--- config.mk ---
export PLATFORM = ihp-sg13g2
export DESIGN_NAME = uart_rx_fifo
export DESIGN_NICKNAME = d
export VERILOG_FILES = /design/src/rtl/uart_pkg.sv /design/src/rtl/uart_rx_buffer.sv /design/src/rtl/uart_rx_fifo.sv
export SDC_FILE = /design/constraint.sdc
export NUM_CORES = 1
export LEC_CHECK = 0
export BUFFER_PORTS_ARGS = -buffer_cell sg13g2_buf_2
export CORE_UTILIZATION = 61
export DETAILED_ROUTE_END_ITERATION = 12
export PLACE_DENSITY_LB_ADDON = 0.2
export SETUP_SLACK_MARGIN = 0.05
export SYNTH_ARGS = -nofsm -noshare
export SYNTH_HDL_FRONTEND = slang
export SYNTH_SLANG_ARGS = --single-unit
--- constraint.sdc ---
create_clock -name clk -period 2.12 [get_ports clk]
set_clock_uncertainty 0.05 [all_clocks]
set_input_delay 0.424 -clock clk [delete_from_list [all_inputs] [get_ports clk]]
set_output_delay 0.424 -clock clk [all_outputs]
set_load 0.01 [all_outputs]
--- src/rtl/uart_pkg.sv ---
// Shared UART definitions: receiver FSM states, frame-bit constants and
// baud-divisor derivation reused by both the receiver and the transmitter.
package uart_pkg;

  typedef enum logic [2:0] {
    IDLE,
    START,
    DATA,
    STOP,
    WAIT_IDLE
  } uart_state_t;

  localparam logic START_BIT = 1'b0;
  localparam logic STOP_BIT  = 1'b1;
  localparam int   DATA_BITS = 8;

  function automatic int baud_divisor(input int clock_frequency, input int baud_rate);
    return clock_frequency / baud_rate;
  endfunction

  function automatic int half_divisor(input int clock_frequency, input int baud_rate);
    return baud_divisor(clock_frequency, baud_rate) / 2;
  endfunction

endpackage

--- src/rtl/uart_rx_buffer.sv ---
// First-word-fall-through byte FIFO for the UART receiver; reports a dropped
// write through overflow so the top can keep the sticky overrun flag.
module uart_rx_buffer #(
  parameter int DEPTH = 16,
  localparam int AW = $clog2(DEPTH)
) (
  input  logic        clk,
  input  logic        reset_n,
  input  logic        wr_en,
  input  logic [7:0]  wr_data,
  input  logic        rd_en,
  output logic [7:0]  rd_data,
  output logic        empty,
  output logic        full,
  output logic [AW:0] count,
  output logic        overflow
);

  localparam logic [AW:0] DEPTH_COUNT = (AW + 1)'(DEPTH);

  logic [7:0]    mem [DEPTH];
  logic [AW-1:0] wr_ptr_reg;
  logic [AW-1:0] rd_ptr_reg;
  logic [AW:0]   count_reg;
  logic [AW:0]   count_next;
  logic          do_rd;
  logic          do_wr;

  assign empty    = (count_reg == '0);
  assign full     = (count_reg == DEPTH_COUNT);
  assign count    = count_reg;

  // A pop frees a slot in the same cycle, so a full FIFO can still accept a write.
  assign do_rd    = rd_en & ~empty;
  assign do_wr    = wr_en & (~full | do_rd);
  assign overflow = wr_en & full & ~do_rd;

  // Head is read combinationally so the byte is presented without a pop.
  assign rd_data  = empty ? 8'h00 : mem[rd_ptr_reg];

  always_comb begin
    count_next = count_reg;
    if (do_wr && !do_rd) begin
      count_next = count_reg + 1'b1;
    end else if (do_rd && !do_wr) begin
      count_next = count_reg - 1'b1;
    end
  end

  always_ff @(posedge clk) begin
    if (do_wr) begin
      mem[wr_ptr_reg] <= wr_data;
    end
  end

  always_ff @(posedge clk or negedge reset_n) begin
    if (!reset_n) begin
      wr_ptr_reg <= '0;
      rd_ptr_reg <= '0;
      count_reg  <= '0;
    end else begin
      if (do_wr) wr_ptr_reg <= wr_ptr_reg + 1'b1;
      if (do_rd) rd_ptr_reg <= rd_ptr_reg + 1'b1;
      count_reg <= count_next;
    end
  end

endmodule

--- src/rtl/uart_rx_fifo.sv ---
// UART 8N1 receiver: synchroniser, 3-sample majority filter, frame FSM and
// sticky error flags, feeding a FWFT receive buffer.
module uart_rx_fifo
  import uart_pkg::*;
#(
  parameter int CLOCK_FREQUENCY = 27000000,
  parameter int BAUD_RATE       = 115200,
  parameter int FIFO_DEPTH      = 16
) (
  input  logic                          clk,
  input  logic                          reset_n,
  input  logic                          uart_rx_pin,
  input  logic                          rd_en,
  input  logic                          clear_errors,
  output logic [7:0]                    rd_data,
  output logic                          rx_fifo_empty,
  output logic                          rx_fifo_full,
  output logic [$clog2(FIFO_DEPTH):0]   rx_fifo_count,
  output logic                          frame_error,
  output logic                          overrun_error
);

  localparam logic [15:0] DIV_LAST  = 16'(baud_divisor(CLOCK_FREQUENCY, BAUD_RATE) - 1);
  localparam logic [15:0] HALF_LAST = 16'(half_divisor(CLOCK_FREQUENCY, BAUD_RATE) - 1);

  logic        sync1_reg;
  logic        sync2_reg;
  logic [2:0]  window_reg;
  logic        sample;
  uart_state_t state_reg, state_next;
  logic [15:0] count_reg, count_next;
  logic [2:0]  bit_reg, bit_next;
  logic [7:0]  shift_reg, shift_next;
  logic        frame_error_reg;
  logic        overrun_error_reg;
  logic        wr_en;
  logic        frame_error_set;
  logic        overflow;

  assign sample = (window_reg[0] & window_reg[1]) |
                  (window_reg[0] & window_reg[2]) |
                  (window_reg[1] & window_reg[2]);

  always_comb begin
    state_next      = state_reg;
    count_next      = count_reg + 16'd1;
    bit_next        = bit_reg;
    shift_next      = shift_reg;
    wr_en           = 1'b0;
    frame_error_set = 1'b0;
    case (state_reg)
      IDLE: begin
        count_next = '0;
        if (sync2_reg == START_BIT) state_next = START;
      end
      START: begin
        // Re-check the start bit at mid-bit to reject short low glitches.
        if (count_reg == HALF_LAST) begin
          count_next = '0;
          bit_next   = '0;
          state_next = (sample == START_BIT) ? DATA : IDLE;
        end
      end
      DATA: begin
        if (count_reg == DIV_LAST) begin
          count_next = '0;
          shift_next = {sample, shift_reg[7:1]};
          bit_next   = bit_reg + 3'd1;
          if (bit_reg == 3'(DATA_BITS - 1)) state_next = STOP;
        end
      end
      STOP: begin
        if (count_reg == DIV_LAST) begin
          count_next = '0;
          if (sample == STOP_BIT) begin
            wr_en      = 1'b1;
            state_next = IDLE;
          end else begin
            frame_error_set = 1'b1;
            state_next      = WAIT_IDLE;
          end
        end
      end
      WAIT_IDLE: begin
        // A held-low break must not retrigger frames until the line idles.
        count_next = '0;
        if (sync2_reg == STOP_BIT) state_next = IDLE;
      end
      default: begin
        count_next = '0;
        state_next = IDLE;
      end
    endcase
  end

  always_ff @(posedge clk or negedge reset_n) begin
    if (!reset_n) begin
      sync1_reg         <= 1'b1;
      sync2_reg         <= 1'b1;
      window_reg        <= 3'b111;
      state_reg         <= IDLE;
      count_reg         <= '0;
      bit_reg           <= '0;
      shift_reg         <= '0;
      frame_error_reg   <= 1'b0;
      overrun_error_reg <= 1'b0;
    end else begin
      sync1_reg         <= uart_rx_pin;
      sync2_reg         <= sync1_reg;
      window_reg        <= {window_reg[1:0], sync2_reg};
      state_reg         <= state_next;
      count_reg         <= count_next;
      bit_reg           <= bit_next;
      shift_reg         <= shift_next;
      frame_error_reg   <= frame_error_set | (frame_error_reg & ~clear_errors);
      overrun_error_reg <= overflow | (overrun_error_reg & ~clear_errors);
    end
  end

  assign frame_error   = frame_error_reg;
  assign overrun_error = overrun_error_reg;

  uart_rx_buffer #(
    .DEPTH(FIFO_DEPTH)
  ) u_buffer (
    .clk     (clk),
    .reset_n (reset_n),
    .wr_en   (wr_en),
    .wr_data (shift_reg),
    .rd_en   (rd_en),
    .rd_data (rd_data),
    .empty   (rx_fifo_empty),
    .full    (rx_fifo_full),
    .count   (rx_fifo_count),
    .overflow(overflow)
  );

endmodule

Word-level counts from Yosys, hierarchy flattened
Memories as Yosys holds them, arrays and structs flattened.
Cells that the tools add are included.
{"block": "op_classes", "addsub": 6, "multipliers": 0, "div": 0, "n_lt_le_gt_ge": 0, "eq_ne": 14, "n_shift": 0, "mux": 26, "bitwise": 18, "reduce_logical": 12}
{"op": "2-to-1 mux 16 bit", "n": 2}
{"op": "one-hot mux 16 bit (2 select lines)", "n": 1}
{"op": "2-to-1 mux 3 bit", "n": 9}
{"op": "adder 16 x 1 -> 16 bit (second input constant)", "n": 1}
{"op": "== test 16 x 7 -> 1 bit (second input constant)", "n": 1}
{"op": "== test 16 x 8 -> 1 bit (second input constant)", "n": 1}
{"op": "one-hot mux 3 bit (5 select lines)", "n": 1}
{"op": "!= test 2 bit (second input constant)", "n": 6}
{"op": "2-to-1 mux 5 bit", "n": 2}
{"op": "AND 1 bit", "n": 9}
{"op": "adder 4 x 1 -> 4 bit (second input constant)", "n": 2}
{"op": "2-to-1 mux 1 bit", "n": 8}
{"op": "2-to-1 mux 8 bit", "n": 1}
{"op": "== test 3 x 2 -> 1 bit (second input constant)", "n": 2}
{"op": "== test 3 bit (second input constant)", "n": 2}
{"op": "one-hot mux 3 bit (2 select lines)", "n": 1}
{"op": "AND reduction 6 bit", "n": 1}
{"op": "adder 5 x 1 -> 5 bit (second input constant)", "n": 1}
{"op": "== test 5 bit (second input constant)", "n": 1}
{"op": "zero test 5 bit", "n": 1}
{"op": "OR 1 bit", "n": 5}
{"op": "subtractor 5 x 1 -> 5 bit (second input constant)", "n": 1}
{"op": "NOT 1 bit", "n": 4}
{"op": "nonzero test 2 bit", "n": 2}
{"op": "9 further kinds", "n": 11}
{"block": "word_totals", "reg_bits": 50, "latch_bits": 0, "ram_bits": 128, "romBits": 0, "input_bits": 5, "output_inout_bits": 17, "elab_cells": 89, "memories": 1}
{"memory": "u_buffer.mem", "depth": 16, "width": 8, "rd": 1, "rd_clocked_by_memory_dff": 0, "write_ports": 1, "line_no": "uart_rx_buffer.sv:21", "source": "logic [7:0] mem [DEPTH];"}

Depth between registers and ports, before layout
Gate-level depths: netlist of the first run.
{"block": "logic_depth", "ltp_word": 11, "mapped_depth": 9, "depth_no_buf": 6}

Modules after synthesis
From an unflattened synthesis of the first run, not the netlist that was laid out.
{"block": "unflattened", "hier_cells": 655, "hier_area_um2": 15527.5}
{"module": "uart_rx_buffer", "n_inst": 1, "cells_per_inst": 487, "area_each_um2": 12395.9, "seq_area_each_um2": 6907.4}
{"module": "uart_rx_fifo", "n_inst": 1, "cells_per_inst": 168, "area_each_um2": 3131.6, "seq_area_each_um2": 1812.6}

Worst setup path after synthesis of the first run
No wires, ideal clock.
{"block": "synth_timing", "path_kind": "register to output", "from": "reg u_buffer.rd_ptr_reg[0]", "to": "out rd_data[1]", "arrival_time_ns": 1.381, "t_required_ns": 1.646, "path_slack_ns": 0.265, "path_stages_with_launch": 6, "n_path_buf": 2, "path_cell_list": "dfrbpq_1 > buf_1 > buf_1 > mux4_1 > mux4_1 > nor2b_1"}
{"block": "synth_between", "elab_chain_len": 2}
{"item": "start, declared", "line_no": "uart_rx_buffer.sv:23", "source": "logic [AW-1:0] rd_ptr_reg;"}
{"item": "start signal, assigned", "line_no": "uart_rx_buffer.sv:63", "source": "if (do_rd) rd_ptr_reg <= rd_ptr_reg + 1'b1;"}
{"item": "memory (16 x 8 bit)"}
{"item": "2-to-1 mux 8 bit", "line_no": "uart_rx_buffer.sv:39", "source": "assign rd_data = empty ? 8'h00 : mem[rd_ptr_reg];"}
{"item": "end, declared", "line_no": "uart_rx_fifo.sv:15", "source": "output logic [7:0] rd_data,"}
Every way passes these cells.

Worst setup path after layout of the first run
{"block": "layout_timing", "from": "reg u_buffer.rd_ptr_reg[0]", "to": "out rd_data[6]"}
The elaborated chain is that of the path after synthesis.

==> impl_metrics.env, run 1 <==
export IMPL_cts_root_buf="buf_8"
export IMPL_area_growth_pct=17.46
export IMPL_ys_seq_area_share_pct=56.82
export IMPL_path_buf_inv=2
export IMPL_die_h_um=193.6
export IMPL_timing_critical_path_required_ns=1.65
export IMPL_route_detailed_drc=0
export IMPL_track_usage_pct=9.425
export IMPL_drt_total_wl_mm=25.53
export IMPL_insertion_delay_ns=0.37
export IMPL_synth_compound_area_share_pct=1.146
export IMPL_layout_min_cycle_time_ns=1.957
export IMPL_gp_congestion=0.4491
export IMPL_postRouteAntennaNets=0
export IMPL_synth_comb_area_leader="multiplexers"
export IMPL_cp_num_cells=5
export IMPL_synth_warnings=1
export IMPL_coreArea_um2=24470
export IMPL_die_w_um=193.6
export IMPL_h_tree_depth=5
export IMPL_hold_viol=0
export IMPL_grt_pass1_vias=5549
export IMPL_cp_cell_sequence="buf_2, mux4_1, mux4_1, nor2b_1, buf_2"
export IMPL_wl_metal3_mm=10.81
export IMPL_crit_family="multiplexers"
export IMPL_cts_tree="built"
export IMPL_synthSimpleGateAreaFrac_pct=8.027
export IMPL_ff2ff_path_depth=8
export IMPL_start_kind="flop"
export IMPL_die_area_um2=37490
export IMPL_vias=5179
export IMPL_holdPathStages=2
export IMPL_hold_class="primary input to flop"
export IMPL_dr_first_iter_drc_count=265
export IMPL_fin_util_pct=73.66
export IMPL_cts_sinks=178
export IMPL_period_share_pct=92.30
export IMPL_cp_max_fo=8
export IMPL_outcome="finished with violations"
export IMPL_maxSlewHeadroom_pct=87.46
export IMPL_synth_area_mux_share_pct=26.26
export IMPL_final_max_slew_viol_count=0
export IMPL_drive_gt1_share_pct=12.67
export IMPL_vdd_ir_drop_worst_v=0.008836
export IMPL_leakage_nw=533.0
export IMPL_worstSetupPathType="flop to output pin"
export IMPL_worst_setup_path_end_kind="output pin"
export IMPL_avgSynthCellArea_um2=25.67
export IMPL_yosysTopAreaCellShare_pct=56.82
export IMPL_viasPerCell=6.247
export IMPL_yosysTopAreaCell="dfrbpq_1"
export IMPL_antenna_found_initial=0
export IMPL_ys_flop_type="dfrbpq_1"
export IMPL_netlist_area_um2=15350
export IMPL_cp_slowest_stage_delay_ns=0.28
export IMPL_yosysMostFrequentCell="dfrbpq_1"
export IMPL_ys_top_cells_by_count="dfrbpq_1, mux2_1, mux4_1, nor2_1, nand2_1"
export IMPL_rsz0062_at_grt="no"
export IMPL_fanout_violations=1
export IMPL_nets=822
export IMPL_failed_checks="max-fanout violations"
export IMPL_cts_buffer_depth=3
export IMPL_maxCapViolCount=0
export IMPL_synth_cell_types=39
export IMPL_powerDensity_nw_per_um2=539.4
export IMPL_dr_pass1_iters=4
export IMPL_clock_fmax_mhz=511.1
export IMPL_worstPathArrival_ns=1.48
export IMPL_finalSetupViolations=0
export IMPL_yosys_top_cells_area="dfrbpq_1, mux2_1, mux4_1"
export IMPL_io_pins=22
export IMPL_clk_pin_slew_worst_paths_ns=0.03
export IMPL_finalSetupTns_ns=0
export IMPL_grt_pass1_wl_mm=39.82
export IMPL_wl_metal2_mm=14.37
export IMPL_slowest_stage="mux4_1"
export IMPL_synthXorXnorAreaFrac_pct=2.553
export IMPL_synthCells=598
export IMPL_synth_seq_cells=178
export IMPL_hpwl_mm=18.35
export IMPL_cts_buffers_inserted=49
export IMPL_wl_metal4_um=346
export IMPL_antenna_cells=0
export IMPL_tap_cells=0
export IMPL_grt_max_degree=17
export IMPL_grt_overflow=0
export IMPL_row_count=41
export IMPL_tightest_slew_ns=0.3145
export IMPL_io_buffers=21
export IMPL_start_util_pct=62.71
export IMPL_largest_reg_flops=128
export IMPL_wire_per_inst_um=30.79
==> layout make-up <==
class | instances | area (um^2)
clock buffers | 49 | 1504
tie cells | 128 | 929.0
multi-input cells | 356 | 5841
inverters | 7 | 39.92
repair buffers | 97 | 912.6
clock inverters | 14 | 76.20
fillers | 976 | 6447
flip-flops and latches | 178 | 8725
==> path summary, 6_finish.rpt <==
kind | slack [ns] | to | from
worst min-delay path | 0.11 | sync1_reg | uart_rx_pin
worst max register to register | 0.20 | u_buffer.mem[7][1] | count_reg[13]
worst max-delay path | 0.16 | rd_data[6] | u_buffer.rd_ptr_reg[0]
max in group asynchronous | 1.29 | count_reg[5] | reset_n
worst min register to register | 0.14 | sync2_reg | sync1_reg
min in group asynchronous | 0.20 | count_reg[14] | reset_n
==> kinds of logic (layout without fill, tap and decap cells) <==
group / count (synthesis) / after routing
AO/OA/AOI/OAI: 18 / 18
flip-flops: 178 / 178
multiplexers: 178 / 178
AND/OR/NAND/NOR: 133 / 133
other: 1 / 128
buffers and inverters: 63 / 167
XOR/XNOR: 27 / 27
==> through the flow <==
stage          hold WS [ns]  cells  power [W]  worst slack (ns)  area, um^2
6_report             0.1132    829   0.009725            0.1633       18030
5_1_grt             0.08896    829   0.009956           0.06733       18030
4_1_cts              0.1016    818   0.009708           0.06410       17860
3_5_place_dp         0.1419    755   0.006356           0.09376       16270
3_3_place_gp         0.1372    755   0.006337            0.1119       16270
2_1_floorplan        0.1336    725   0.006093            0.2648       16270
==> layout by cell type, fill, tap and decap left out, types with 12 or more instances in the layout <==
cell	instances
buf_8	41
xor2_1	15
tiehi	128
mux4_1	40
nand2_1	21
nor2_1	32
dfrbpq_1	175
nor2b_1	14
buf_2	31
mux2_1	137
buf_1	55
xnor2_1	12
inv_1	20
buf_16	16
==> report_power, final <==
group | internal [W] | switching, W
Combinational | 0.00100 | 0.000479
Sequential | 0.00471 | 0.000168
Clock | 0.00226 | 0.00111
Total | 0.00797 | 0.00175
==> routing by layer <==
| layer | part of all wire, % | GRT usage, % |
|---|---|---|
| Metal2 | 56 | 24.08 |
| Metal3 | 42 | 14.58 |
| Metal4 | 1.4 | 0 |
| Metal5 | 0 | 0 |
==> repair_timing <==
item,CTS,global route
endpoints found under the setup margin,8,80
gates cloned,0,0
pin swaps,0,6
hold buffers,0,0
gates resized for setup,3,3
setup buffers,0,11
(Power assumes the default switching activity.)
==> run 2: changes to the inputs <==
--- a/config.mk
+++ b/config.mk
@@ -5,11 +5,14 @@
 export SDC_FILE = /design/constraint.sdc
 export NUM_CORES = 1
 export LEC_CHECK = 0
-export BUFFER_PORTS_ARGS = -buffer_cell sg13g2_buf_2
-export CORE_UTILIZATION = 61
+export CELL_PAD_IN_SITES_DETAIL_PLACEMENT = 0
+export CELL_PAD_IN_SITES_GLOBAL_PLACEMENT = 2
+export CORE_UTILIZATION = 48
 export DETAILED_ROUTE_END_ITERATION = 12
+export DONT_BUFFER_PORTS = 1
 export PLACE_DENSITY_LB_ADDON = 0.2
 export SETUP_SLACK_MARGIN = 0.05
+export SLEW_MARGIN = 20
 export SYNTH_ARGS = -nofsm -noshare
 export SYNTH_HDL_FRONTEND = slang
 export SYNTH_SLANG_ARGS = --single-unit
==> impl_metrics.env, run 2 (synthesis gave the netlist of run 1 again) <==
export IMPL_outcome="finished with violations"
export IMPL_failed_checks="max-fanout violations"
export IMPL_cp_max_fo=8
export IMPL_finalSetupViolations=0
export IMPL_track_usage_pct=7.639
export IMPL_setup_slack_ns=0.1704
export IMPL_wl_metal2_mm=13.03
export IMPL_slowest_stage="mux4_1"
export IMPL_swShare_pct=17.54
export IMPL_dp_slack_ns=0.1833
export IMPL_hold_path_end="sync1_reg"
export IMPL_power_frac_clock_pct=34.7
export IMPL_grt_pass1_vias=5377
export IMPL_wire_per_inst_um=31.65
export IMPL_clk_pin_slew_worst_paths_ns=0.03
export IMPL_largest_reg_flops=128
export IMPL_layout_min_cycle_time_ns=1.950
export IMPL_postRouteAntennaNets=0
export IMPL_vdd_ir_drop_worst_v=0.007938
export IMPL_p_sw_w=0.001684
export IMPL_leakage_nw=945.7
export IMPL_tightest_slew_ns=0.3642
export IMPL_timing_critical_path_required_ns=1.65
export IMPL_h_tree_depth=5
export IMPL_route_detailed_drc=0
export IMPL_die_w_um=213.8
export IMPL_crit_top_cell="mux4_1"
export IMPL_start_util_pct=49.57
export IMPL_powerDensity_nw_per_um2=542.7
export IMPL_die_area_um2=45720
export IMPL_hold_class="primary input to flop"
export IMPL_area_growth_pct=15.25
export IMPL_tap_cells=0
export IMPL_worstSetupPathType="flop to output pin"
export IMPL_startpoint="u_buffer.rd_ptr_reg[0]"
export IMPL_clock_fmax_mhz=512.9
export IMPL_worst_setup_path_end_kind="output pin"
export IMPL_insertion_delay_ns=0.37
export IMPL_maxSlewHeadroom_pct=85.48
export IMPL_wl_metal3_mm=11.71
export IMPL_rr_startpoint="count_reg[0]"
export IMPL_start_kind="flop"
export IMPL_regToRegSetupSlack_ns=0.21
export IMPL_cts_root_buf="buf_8"
export IMPL_io_pins=22
export IMPL_vias=4846
export IMPL_r2r_end="u_buffer.mem[4][2]"
export IMPL_hp_start="uart_rx_pin"
export IMPL_die_h_um=213.8
export IMPL_nets=786
export IMPL_io_buffers=0
export IMPL_hpwl_mm=17.96
export IMPL_fanout_violations=1
export IMPL_seq_power_share_pct=50.7
export IMPL_dr_first_iter_drc_count=220
export IMPL_final_cell_mix="dfrbpq_1, mux2_1, tiehi"
export IMPL_dr_pass1_iters=5
export IMPL_grt_max_degree=51
export IMPL_p_comb_share_pct=14.6
export IMPL_row_count=46
export IMPL_drt_total_wl_mm=25.10
export IMPL_cts_sinks=178
export IMPL_cts_tree="built"
export IMPL_top_layer="Metal5"
export IMPL_maxCapViolCount=0
export IMPL_final_max_slew_viol_count=0
export IMPL_postCtsHoldBufs=0
export IMPL_viasPerCell=6.111
export IMPL_layout_commonest_cell="dfrbpq_1"
export IMPL_period_share_pct=91.96
export IMPL_cts_buffer_depth=3
export IMPL_holdPathStages=1
export IMPL_ff2ff_path_depth=8
export IMPL_rsz0062_at_grt="no"
export IMPL_antenna_found_initial=0
export IMPL_cp_cell_sequence="buf_8, buf_1, mux4_1, mux4_1, nor2b_1"
export IMPL_grt_pass1_wl_mm=39.10
export IMPL_grt_overflow=0
export IMPL_hold_viol=0
export IMPL_worstPathArrival_ns=1.48
export IMPL_fin_util_pct=57.13
export IMPL_fillers=1537
export IMPL_cts_buffers_inserted=49
export IMPL_coreArea_um2=30960
export IMPL_gp_congestion=0.4410
export IMPL_drive_gt1_share_pct=10.21
export IMPL_cp_slowest_stage_delay_ns=0.26
export IMPL_antenna_cells=0
export IMPL_wl_metal4_um=359
export IMPL_finalSetupTns_ns=0
export IMPL_p_int_w=0.007915
==> run 2: changes by cell type in the layout (fill, tap and decap cells not counted), sizes merged <==
| cell | delta |
|---|---|
| buf | -36 |
==> run 2: worst max-delay path by stage <==
| stage | to | slack [ns] | cells after the start |
|---|---|---|---|
| after floorplan | rd_data[1] | 0.26 | 5 |
| after global placement | u_buffer.mem[14][2] | 0.25 | 7 |
| after detailed placement | u_buffer.mem[13][7] | 0.18 | 8 |
| after CTS | rd_data[6] | 0.06 | 5 |
| after global routing | u_buffer.mem[4][5] | 0.06 | 8 |
| final | rd_data[6] | 0.17 | 5 |
==> run 2: through the flow <==
step	hold WS [ns]	cells	total power (W)	area, um^2
after floorplan	0.1336	725	0.006093	16270
final	0.05373	793	0.009600	17690
after global routing	0.02598	793	0.009885	17690
after detailed placement	0.1345	730	0.006301	16090
after CTS	0.03558	793	0.009646	17680
after global placement	0.1341	730	0.006302	16090
==> run 2: timing repair <==
item / in CTS / in global routing
gates resized for setup: 3 / 2
setup endpoints to repair: 5 / 17
setup buffers: 0 / 0
pin swaps: 0 / 1
==> run 2: layout make-up <==
| class | count | area [um^2] | area share, % |
|---|---|---|---|
| multi-input combinational | 356 | 5841 | 33.02 |
| inverter | 7 | 39.92 | 0.2257 |
| sequential | 178 | 8724 | 49.32 |
| timing repair buffer | 61 | 575.2 | 3.252 |
| clock inverter | 14 | 76.20 | 0.4308 |
| tie | 128 | 929.0 | 5.252 |
| clock buffer | 49 | 1504 | 8.503 |
==> run 2: worst max-delay path: cells and delay by family, from the launching register on <==
kind / cells / cell delay [ns]
muxes: 2 / 0.48
buffers and inverters: 2 / 0.26
DFF: 1 / 0.24
and+or+nand+nor: 1 / 0.12
==> run 2: layer usage <==
layer,vias to the layer above,track usage (%)
Metal1,2558,-
Metal2,2225,18.26
Metal3,61,12.80
Metal4,2,0
Metal5,-,0
==> run 2: power groups by stage <==
| stage | logic [W] | registers, W | clock network, W |
|---|---|---|---|
| 2_1_floorplan | 0.00130 | 0.00479 | 0 |
| 3_3_place_gp | 0.00140 | 0.00490 | 0 |
| 3_5_place_dp | 0.00140 | 0.00490 | 0 |
| 4_1_cts | 0.00141 | 0.00487 | 0.00337 |
| 5_1_grt | 0.00147 | 0.00489 | 0.00353 |
| 6_report | 0.00140 | 0.00487 | 0.00333 |
==> run 3: changes to the inputs <==
--- a/config.mk
+++ b/config.mk
@@ -11,6 +11,7 @@
 export DETAILED_ROUTE_END_ITERATION = 12
 export DONT_BUFFER_PORTS = 1
 export PLACE_DENSITY_LB_ADDON = 0.2
+export RECOVER_POWER = 50
 export SETUP_SLACK_MARGIN = 0.05
 export SLEW_MARGIN = 20
 export SYNTH_ARGS = -nofsm -noshare
==> constraint.sdc (replaced) <==
create_clock -name clk -period 2.1 [get_ports clk]
set_clock_uncertainty 0.05 [all_clocks]
set_input_delay 0.42 -clock clk [delete_from_list [all_inputs] [get_ports clk]]
set_output_delay 0.42 -clock clk [all_outputs]
set_load 0.01 [all_outputs]
==> impl_metrics.env, run 3 (synthesis gave the netlist of run 1 again) <==
export IMPL_period_share_pct=91.95
export IMPL_vdd_ir_drop_worst_v=0.006122
export IMPL_cts_buffer_depth=3
export IMPL_nets=788
export IMPL_cts_root_buf="buf_8"
export IMPL_cp_cell_sequence="or4_1, or4_1, nor4_2, nand3b_1, nor2_1, buf_1, mux2_1"
export IMPL_dp_slack_ns=0.1445
export IMPL_fin_util_pct=57.06
export IMPL_leakage_nw=940.9
export IMPL_cts_sinks=178
export IMPL_cts_buffers_inserted=49
export IMPL_timing_critical_path_required_ns=2.30
export IMPL_largest_reg_flops=128
export IMPL_gp_congestion=0.4415
export IMPL_h_tree_depth=5
export IMPL_p_sw_w=0.001696
export IMPL_route_detailed_drc=0
export IMPL_maxSlewHeadroom_pct=87.39
export IMPL_die_area_um2=45720
export IMPL_maxCapViolCount=0
export IMPL_worstPathArrival_ns=2.13
export IMPL_dr_first_iter_drc_count=188
export IMPL_grt_max_degree=51
export IMPL_wire_per_inst_um=31.56
export IMPL_swShare_pct=17.53
export IMPL_antenna_cells=0
export IMPL_path_buf_inv=1
export IMPL_hpwl_mm=18.29
export IMPL_p_comb_share_pct=14.3
export IMPL_setup_slack_ns=0.1691
export IMPL_postRouteAntennaNets=0
export IMPL_fillers=1564
export IMPL_hold_viol=0
export IMPL_drt_total_wl_mm=25.09
export IMPL_final_max_slew_viol_count=0
export IMPL_io_buffers=0
export IMPL_cp_max_fo=5
export IMPL_tap_cells=0
export IMPL_start_kind="flop"
export IMPL_placed_area_um2=16030
export IMPL_crit_top_cell="or4_1"
export IMPL_multi_input_area_um2=5837
export IMPL_start_util_pct=49.57
export IMPL_viasPerCell=6.155
export IMPL_postCtsHoldBufs=0
export IMPL_area_growth_pct=15.12
export IMPL_worst_setup_path_end_kind="flop"
export IMPL_coreArea_um2=30960
export IMPL_finalSetupViolations=0
export IMPL_clock_fmax_mhz=517.9
export IMPL_powerDensity_nw_per_um2=547.8
export IMPL_cp_slowest_stage_delay_ns=0.25
export IMPL_hold_class="primary input to flop"
export IMPL_rsz0062_at_grt="no"
export IMPL_grt_pass1_vias=5427
export IMPL_die_h_um=213.8
export IMPL_vias=4893
export IMPL_final_design_area_no_fill_um2=17670
export IMPL_grt_pass1_wl_mm=38.98
export IMPL_layout_commonest_cell="dfrbpq_1"
export IMPL_tightest_slew_ns=0.3161
export IMPL_insertion_delay_ns=0.37
export IMPL_crit_family="simple AND/OR/NAND/NOR gates"
export IMPL_layout_min_cycle_time_ns=1.931
export IMPL_drive_gt1_share_pct=9.308
export IMPL_dr_pass1_iters=4
export IMPL_grt_overflow=0
export IMPL_fanout_violations=1
export IMPL_outcome="finished with violations"
export IMPL_clk_pin_slew_worst_paths_ns=0.03
export IMPL_final_cell_mix="dfrbpq_1, mux2_1, tiehi"
export IMPL_worstSetupPathType="flop to flop"
export IMPL_failed_checks="max-fanout violations"
export IMPL_power_frac_clock_pct=34.7
export IMPL_track_usage_pct=7.596
export IMPL_finalSetupTns_ns=0
export IMPL_slowest_stage="or4_1"
export IMPL_seq_power_share_pct=51.0
export IMPL_antenna_found_initial=0
export IMPL_io_pins=22
export IMPL_die_w_um=213.8
export IMPL_seqCellArea_um2=8724
export IMPL_p_int_w=0.007982
export IMPL_row_count=46
export IMPL_cts_tree="built"
[run 3: changes by cell type in the layout (fill, tap and decap cells not counted)]
cell / before / now
buf_4: 2 / 1
buf_2: 11 / 7
buf_8: 39 / 38
nor2_1: 32 / 33
buf_1: 42 / 50
nor2_2: 3 / 2
[run 3: what timing repair did]
item                                    4_1_cts  5_1_grt
setup buffers                                 0        3
pin swaps                                     0        2
resized for setup                             5        4
endpoints found under the setup margin        8       39
[run 3: layout make-up]
type	count	area share (%)
repair buffers	63	3.163
multi-input cells	356	33.04
clock buffers	49	8.513
flip-flops and latches	178	49.37
inverters	7	0.2259
clock inverters	14	0.4313
tie cells	128	5.258
[run 3: final timing paths]
check / from / endpoint / slack [ns] / cells after the start
worst max-delay path: count_reg[13] / u_buffer.mem[14][7] / 0.17 / 7
worst min-delay path: uart_rx_pin / sync1_reg / 0.05 / 1
worst max register to register: count_reg[13] / u_buffer.mem[14][7] / 0.17 / 7
worst min register to register: sync1_reg / sync2_reg / 0.14 / 0
max in group asynchronous: reset_n / window_reg[1] / 1.82 / 0
min in group asynchronous: reset_n / shift_reg[2] / 0.11 / 0
[run 3: power groups by stage]
stage | Sequential [W] | Combinational (W) | Clock, W
3_5_place_dp | 0.00497 | 0.00137 | 0
4_1_cts | 0.00494 | 0.00137 | 0.00340
5_1_grt | 0.00496 | 0.00145 | 0.00356
3_3_place_gp | 0.00497 | 0.00137 | 0
6_report | 0.00494 | 0.00138 | 0.00336
2_1_floorplan | 0.00484 | 0.00131 | 0
[run 3: layer usage]
metal | up-vias | GRT usage, % | routed length [um]
Metal1 | 2571 | - | -
Metal2 | 2308 | 17.31 | 12710
Metal3 | 14 | 13.33 | 12250
Metal4 | 0 | 0.08699 | 137
Metal5 | - | 0 | 0
[run 3: metrics by stage]
stage / std cells / hold slack (ns) / total power [W]
after CTS: 792 / 0.02910 / 0.009714
after detailed placement: 729 / 0.1381 / 0.006344
after global placement: 729 / 0.1345 / 0.006344
after global routing: 795 / 0.01385 / 0.009971
after floorplan: 725 / 0.1336 / 0.006151
final: 795 / 0.04827 / 0.009679
[run 3: worst register-to-register path, stage by stage, from the launching register on]
cell and delay (ns):
dfrbpq_1 0.20, or4_1 0.23, or4_1 0.25, nor4_2 0.25
nand3b_1 0.21, nor2_1 0.18, buf_1 0.22, mux2_1 0.21
